`src/rtl/multicycle_datapath.sv`:
```
// Multicycle CPU datapath: PC/IR/MDR/A/B/ALUOut registers, 32x32 register file and ALU.
// Consumes the per-cycle control word and drives one unified instruction/data memory port.
module multicycle_datapath #(
  parameter logic [31:0] RESET_PC = 32'h0000_0000
) (
  input  logic        i_clk,
  input  logic        i_rst_n,
  input  logic        i_PCWrite,
  input  logic        i_PCWriteCond,
  input  logic        i_IorD,
  input  logic        i_MemRead,
  input  logic        i_MemWrite,
  input  logic        i_MemtoReg,
  input  logic        i_IRWrite,
  input  logic        i_RegWrite,
  input  logic [1:0]  i_PCSource,
  input  logic [1:0]  i_ALUSrcA,
  input  logic [1:0]  i_ALUSrcB,
  input  logic [1:0]  i_RegDst,
  input  logic [2:0]  i_ALUOp,
  output logic [5:0]  o_op,
  output logic [5:0]  o_funct,
  output logic        o_zero,
  output logic [31:0] o_mem_addr,
  output logic [31:0] o_mem_wdata,
  output logic        o_mem_rd,
  output logic        o_mem_wr,
  input  logic [31:0] i_mem_rdata,
  output logic [31:0] o_pc,
  output logic [31:0] o_ir
);

  localparam logic [5:0] OP_ANDI = 6'b001100;

  logic [31:0] pc_q, pc_d;
  logic [31:0] ir_q, ir_d;
  logic [31:0] mdr_q, mdr_d;
  logic [31:0] a_q, a_d;
  logic [31:0] b_q, b_d;
  logic [31:0] alu_out_q, alu_out_d;
  logic [31:0] rf_q [32];
  logic [31:0] rf_d [32];

  logic [31:0] imm_sext, imm_ext;
  logic [31:0] src_a, src_b, alu_result;
  logic [4:0]  rf_waddr;
  logic [31:0] rf_wdata;
  logic        pc_en;

  // ALU operand selection; ANDI is the only opcode that zero-extends its immediate
  always_comb begin
    imm_sext = {{16{ir_q[15]}}, ir_q[15:0]};
    imm_ext  = (ir_q[31:26] == OP_ANDI) ? {16'h0000, ir_q[15:0]} : imm_sext;

    case (i_ALUSrcA)
      2'b00:   src_a = pc_q;
      2'b01:   src_a = a_q;
      2'b10:   src_a = mdr_q;
      default: src_a = 32'd4;
    endcase

    case (i_ALUSrcB)
      2'b00:   src_b = b_q;
      2'b01:   src_b = 32'd4;
      2'b10:   src_b = imm_ext;
      default: src_b = {imm_sext[29:0], 2'b00};
    endcase
  end

  always_comb begin
    case (i_ALUOp)
      3'b000:  alu_result = src_a + src_b;
      3'b001:  alu_result = src_a - src_b;
      3'b010:  alu_result = src_a | src_b;
      3'b011:  alu_result = src_a & src_b;
      3'b100:  alu_result = {31'd0, $signed(src_a) < $signed(src_b)};
      default: alu_result = 32'd0;
    endcase
  end

  assign o_zero = (alu_result == 32'd0);

  always_comb begin
    case (i_RegDst)
      2'b00:   rf_waddr = ir_q[20:16];
      2'b01:   rf_waddr = ir_q[15:11];
      2'b10:   rf_waddr = 5'd31;
      default: rf_waddr = ir_q[25:21];
    endcase
    rf_wdata = i_MemtoReg ? mdr_q : alu_out_q;

    // Register 0 is never written, so it keeps its reset value of zero
    rf_d = rf_q;
    if (i_RegWrite && (rf_waddr != 5'd0)) begin
      rf_d[rf_waddr] = rf_wdata;
    end
  end

  always_comb begin
    pc_en = i_PCWrite | (i_PCWriteCond & o_zero);
    pc_d  = pc_q;
    if (pc_en) begin
      case (i_PCSource)
        2'b00:   pc_d = alu_result;
        2'b01:   pc_d = alu_out_q;
        2'b10:   pc_d = {pc_q[31:28], ir_q[25:0], 2'b00};
        default: pc_d = pc_q;
      endcase
    end

    ir_d      = i_IRWrite ? i_mem_rdata : ir_q;
    mdr_d     = i_mem_rdata;
    a_d       = rf_q[ir_q[25:21]];
    b_d       = rf_q[ir_q[20:16]];
    alu_out_d = alu_result;
  end

  always_ff @(posedge i_clk or negedge i_rst_n) begin
    if (!i_rst_n) begin
      pc_q      <= RESET_PC;
      ir_q      <= '0;
      mdr_q     <= '0;
      a_q       <= '0;
      b_q       <= '0;
      alu_out_q <= '0;
      for (int i = 0; i < 32; i++) begin
        rf_q[i] <= '0;
      end
    end else begin
      pc_q      <= pc_d;
      ir_q      <= ir_d;
      mdr_q     <= mdr_d;
      a_q       <= a_d;
      b_q       <= b_d;
      alu_out_q <= alu_out_d;
      rf_q      <= rf_d;
    end
  end

  assign o_op        = ir_q[31:26];
  assign o_funct     = ir_q[5:0];
  assign o_mem_addr  = i_IorD ? alu_out_q : pc_q;
  assign o_mem_wdata = b_q;
  assign o_mem_rd    = i_MemRead;
  assign o_mem_wr    = i_MemWrite;
  assign o_pc        = pc_q;
  assign o_ir        = ir_q;

endmodule
```
`config.mk`:
```
export PLATFORM = ihp-sg13g2
export DESIGN_NAME = multicycle_datapath
export DESIGN_NICKNAME = d
export VERILOG_FILES = /design/src/rtl/multicycle_datapath.sv
export SDC_FILE = /design/constraint.sdc
export NUM_CORES = 2
export LEC_CHECK = 0
export ABC_AREA = 0
export ABC_CLOCK_PERIOD_IN_PS = 5100
export BUFFER_PORTS_ARGS = -buffer_cell sg13g2_buf_2
export CAP_MARGIN = 40
export CORE_ASPECT_RATIO = 1.75
export CORE_MARGIN = 35
export CORE_UTILIZATION = 45
export CTS_CLUSTER_SIZE = 6
export DETAILED_ROUTE_END_ITERATION = 12
export PLACE_DENSITY = 0.69
export SLEW_MARGIN = 15
export SYNTH_ARGS = -nofsm -noshare
export SYNTH_HDL_FRONTEND = slang
export SYNTH_SLANG_ARGS = --single-unit
```
`constraint.sdc`:
```
create_clock -name i_clk -period 5.1 [get_ports i_clk]
set_input_delay 0.765 -clock i_clk [delete_from_list [all_inputs] [get_ports i_clk]]
set_output_delay 0.765 -clock i_clk [all_outputs]
set_load 0.02 [all_outputs]
```
======== Word level (Yosys, flattened, before mapping) ========
Cells that the tools add are included.
word-level totals
  bits in registers ....................... 1216
  output and inout bits ................... 143
  input bits .............................. 53
operators by class
  mux-type cells .......................... 17
  reduce and logical (&&, ||, !) cells .... 13
  order comparisons ....................... 5
  bitwise logic cells ..................... 8
  equal/unequal tests ..................... 13
  add/subtract/negate cells ............... 2
operators by type and width
  cell                                                        count
  bitwise mux 1024 bit                                        1
  binary-select mux 32 bit (select 5 bit)                     2
  one-hot mux 32 bit (3 select lines)                         3
  two-way mux 32 bit                                          8
  demux 32 bit (select 5 bit)                                 1
  one-hot mux 32 bit (5 select lines)                         1
  adder 32 bit                                                1
  AND 32 bit                                                  1
  zero test 32 bit                                            1
  less-than comparator 32 bit                                 1
  OR 32 bit                                                   1
  subtractor 32 bit                                           1
  greater-or-equal comparator 6 bit, second input constant    3
  inverter 5 -> 6 bit                                         3
  one-hot mux 5 bit (3 select lines)                          1
  equality test 2 x 1 -> 1 bit, second input constant         4
  equality test 2 bit, second input constant                  4
  zero test 2 bit                                             4
  equality test 3 x 2 -> 1 bit, second input constant         2
  equality test 6 x 4 -> 1 bit, second input constant         1
  less-than comparator 6 x 1 -> 1 bit, second input constant  1
  nonzero test 5 bit                                          1
  equality test 3 x 1 -> 1 bit, second input constant         1
  equality test 3 bit, second input constant                  1
  other kinds (9)                                             10

======== Depth between registers and ports, before layout ========
  word-level depth ........................ 9
  depth in mapped cells ................... 28
  depth with buffers taken out ............ 17

======== Least setup slack after synthesis ========
OpenSTA, ideal clock, no wires.
  path type ............................... input to output
  from .................................... input port i_ALUSrcA[1]
  to ...................................... output port o_zero
  data required time ...................... 4.335 ns
  data arrival time ....................... 3.307 ns
  path buffers ............................ 6
  stages .................................. 21
  path slack .............................. 1.028 ns
  cells stage by stage .................... buf_8 > buf_16 > mux2_1 > mux2_1 > buf_4 > a221oi_1 > nor4_2 > a221oi_1 > o21ai_1 > buf_4 > a21o_1 > buf_2 > a221oi_1 > nand4_1 > nor3_1 > and4_1 > nand4_1 > nor4_2 > and2_1 > buf_1 > and3_1
on the way
  cells in the longest elaborated chain, start to end .. 5
  elaborated cells between the ends (all ways) .. 11
  classes of those cells .................. add/sub (2); order compare (1); eq/ne (2); mux (2); bitwise (2); reduce/logical (2)
RTL lines
  what                                         line  text
  start, declared                              17    input logic [1:0] i_ALUSrcA,
  equality test 2 bit (tied with other cells)  55    case (i_ALUSrcA)
  one-hot mux 32 bit (3 select lines) (*)      55
  subtractor 32 bit (tied with other cells)    73    3'b001: alu_result = src_a - src_b;
  one-hot mux 32 bit (5 select lines) (*)      71    case (i_ALUOp)
  zero test 32 bit (*)                         81    assign o_zero = (alu_result == 32'd0);
  end, declared                                23    output logic o_zero,
Every way passes the cells marked *; elsewhere a longest branch is shown, timed or not.

======== Final worst setup path ========
Same ends and word-level chain as after synthesis.

==> metrics.md <==
| Metric | Value |
|---|---|
| Internal Pwr Total | 28.5 mW |
| Min Clock Period, post-route | 4.99 ns |
| Clock group share of total power | 27.8% |
| # fillers | 14267 |
| GPL Wtd Cong | 0.553 |
| Yosys warnings | 1 |
| Hold slack | 0.296 ns |
| Post-DP Area | 0.125 mm^2 |
| Commonest cells after routing, fill and taps aside | 1184 x dfrbpq_1, 1056 x buf_1, 834 x nor2_1, 833 x a21oi_1, 555 x o21ai_1 |
| Via count | 58999 |
| Commonest non-fill, non-tap cell in the layout | dfrbpq_1 |
| Total power | 37.7 mW |
| P&R area growth vs syn | 12.3% |
| Pre-CTS WS | -0.0218 ns |
| Largest net degree at the start of global routing | 17 |
| Max-fanout violation count | 1 |
| Setup Skew | 0.0243 ns |
| Finished Cell Area | 0.137 mm^2 |
| Final setup violation count | 0 |
| Worst path max stage delay | 0.33 ns |
| Syn_nets | 6524 |
| Synth cell types | 41 |
| Final ANT Viol Nets | 0 |
| Vias per cell | 8.16 |
| Most frequent cell on the critical path | buf_2 |
| Setup TNS | 0 ns |
| Seq/Total Area, Yosys | 47.4% |
| Finished Layout Cells | 7226 |
| Post-DP HPWL | 253000 um |
| Psw | 9.13 mW |
| CP arrival | 4.23 ns |
| Worst-path cell chain | buf_2, buf_8, nor2b_2, buf_1, a22oi_1, buf_1, xor2_1, nor4_2, inv_1, nor3_2, o21ai_1, mux2_1, a221oi_1, nand4_1, buf_2, nor4_1, nand4_1, buf_2, nor4_2, and2_2, and3_1, buf_2 |
| Ant. Diodes | 0 |
| Number of remaining DRC errors | 0 |
| Power per cell area | 274 mW/mm^2 |
| CTS tree | done |
| Maximum clock rate | 0.200 GHz |
| DR iter-0 viols | 5870 |
| CORE AREA | 0.269 mm^2 |
| Critical path endpoint category | primary output |
| Worst VDD drop | 6.70 mV |
| H-tree Lvls | 5 |
| Rel. slew slack | 48.8% |
| Final Hold Viols | 0 |
| Routed wire length | 324000 um |
| Fin nets | 7274 |
| Clock latency on the worst-skew pair | 0.44 ns |
| First-pass GRT wire length | 460000 um |
| DRT Pass-1 Iters | 5 |
| Finished Core Util | 51.0% |
| Static leakage | 9280 nW |
| Largest delay share family, worst path | simple AND/OR/NAND/NOR gates |
| Global Route Usage Sum | 11.4% |
| WS Path Type | in2out |
| Vias in the first global route | 53974 |
| Worst Max-Slew Pin Slew | 1.28 ns |
| Hold wc startpoint | rf_q[261]$_DFFE_PN0P_ |
| Seq pwr share | 51.2% |
| Die width | 464 um |
| Syn_area_per_cell | 18.9 um^2 |
| IO Pins | 196 |
| Num Clock Sinks | 1184 |
| CP Launch Point | i_ALUSrcA[1] |
| Final setup margin | 0.108 ns |
| Fin. max-slew vios | 0 |
| Clock slew at reported path FFs | 0.02 ns |
| Root Driver | buf_16 |
| WL/cell | 44.8 um |
| Setup slack, reg-to-reg | 0.93 ns |
| Initial antenna violation count | 1 |
| Tcrit/Tclk final | 97.9% |
| Num rows | 181 |
| Worst r2r src | o_pc[0]$_DFFE_PN0P_ |
| Combinational share of power | 21.0% |
| GRT overflow | 0 |
| Critical path required time | 4.34 ns |
| Inst Count DP | 6909 |
| DIE HEIGHT | 760 um |
| Failing checks | max-fanout violations |
| Count of input and output buffers | 191 |
| Post-synthesis register bit count | 1184 |
| Slowest library cell on the worst path | nand4_1 |
| Starting Density | 45.4% |
| Max-Cap Viols | 0 |
| Main synth FF type | dfrbpq_1 |
| Worst-path fanout max | 8 |
| N_taps | 0 |
| Total Die Area | 0.353 mm^2 |
| TritonCTS Buffers | 247 |
| Status | finished with violations |
| Startpoint types | input pin |
| Clk buf depth | 4 |
| Post-Syn Area | 0.122 mm^2 |
| Hold buffers post-CTS | 0 |
| CP bufs+invs | 8 |
| Share of cells above drive strength 1 | 7.75% |
| Post-Synthesis Cells | 6471 |
| Min-delay worst type | reg2reg |
| Sw frac | 24.2% |
-- layout make-up --
type | instances | area (um^2) | share of cell area [%]
flip-flops and latches | 1184 | 58000 | 42.2
multi-input cells | 4353 | 56900 | 41.5
clock buffers | 253 | 11500 | 8.36
repair buffers | 1319 | 10200 | 7.45
inverters | 116 | 639 | 0.465
clock inverters | 1 | 10.9 | 0.00793
-- Yosys cell counts, types with 5 or more instances --
cell type / count / area (um^2)
nand2b_1: 66 / 599
and3_1: 21 / 267
nor3_1: 69 / 626
nand3_1: 78 / 708
buf_4: 30 / 435
nor2b_1: 78 / 708
buf_1: 686 / 4980
nand4_1: 29 / 316
a21oi_1: 834 / 7570
a221oi_1: 66 / 958
or4_1: 7 / 102
a21o_1: 45 / 572
o21ai_1: 555 / 5030
a21oi_2: 9 / 131
nand2_1: 519 / 3770
buf_2: 79 / 717
nor3_2: 5 / 81.6
inv_1: 114 / 621
nor4_1: 23 / 250
mux2_1: 280 / 5080
dfrbpq_1: 1184 / 58000
mux4_1: 545 / 20800
xor2_1: 5 / 72.6
nand3b_1: 13 / 165
or2_1: 24 / 218
nor2_1: 836 / 6070
and4_1: 6 / 87.1
buf_8: 19 / 448
a22oi_1: 137 / 1490
and2_1: 37 / 336
nor2_2: 5 / 54.4
or3_1: 8 / 102
xnor2_1: 40 / 581
-- flip-flops by register name (all words and copies together) (netlist names) --
register     flops
rf_q           992
a_q             32
alu_out_q       32
mdr_q           32
o_ir            32
o_mem_wdata     32
o_pc            32
-- cell families after synthesis --
kind of cell | count (synthesis) | share of synthesized area, %
mux | 825 | 21.1
xor+xnor | 45 | 0.534
compound gates | 1646 | 12.9
simple gates | 1837 | 12.0
flops | 1184 | 47.4
buf+inv | 934 | 6.05
-- worst reg2reg max path, stage by stage (launching register included) --
cell,delay (ns)
dfrbpq_1,0.32
mux2_1,0.19
mux2_1,0.12
buf_1,0.17
a21oi_1,0.13
a22oi_1,0.20
a21oi_2,0.16
nor3_2,0.28
o21ai_1,0.12
mux2_1,0.14
a221oi_1,0.14
nand4_1,0.12
buf_2,0.12
nor4_1,0.16
nand4_1,0.33
buf_2,0.17
nor4_2,0.23
buf_1,0.12
nand4_1,0.33
nand2_1,0.27
mux2_1,0.21
-- path summary, 6_finish.rpt --
kind	to	depth (start not counted)
worst max-delay path	o_zero	22
worst min-delay path	rf_q[261]$_DFFE_PN0P_	2
worst max register to register	o_pc[31]$_DFFE_PN0P_	20
worst min register to register	rf_q[261]$_DFFE_PN0P_	2
max in group asynchronous	rf_q[70]$_DFFE_PN0P_	7
min in group asynchronous	rf_q[794]$_DFFE_PN0P_	2
-- per-layer routing --
layer	wire, um	track usage [%]	share of wire (%)	vias up
Metal1	-	-	-	26243
Metal2	163000	30.1	50	28869
Metal3	123000	15.2	38	3765
Metal4	37800	1.87	12	122
Metal5	886	0.0354	0.27	-
-- repair_timing --
item | CTS | global route
setup buffers | 4 | 59
pin swaps | 6 | 31
endpoints found under the hold margin | 0 | 0
endpoints found under the setup margin | 1 | 1
gates resized for setup | 0 | 28
-- power by group through the flow --
stage          Clock [mW]  Combinational (mW)  Sequential [mW]
3_5_place_dp            0                7.64             19.3
6_report             10.5                7.92             19.3
4_1_cts              10.4                7.72             19.2
3_3_place_gp            0                7.47             19.1
5_1_grt              10.8                8.51             19.5
2_1_floorplan           0                5.77             18.6
No activity file was read; power rests on OpenSTA's default activity.
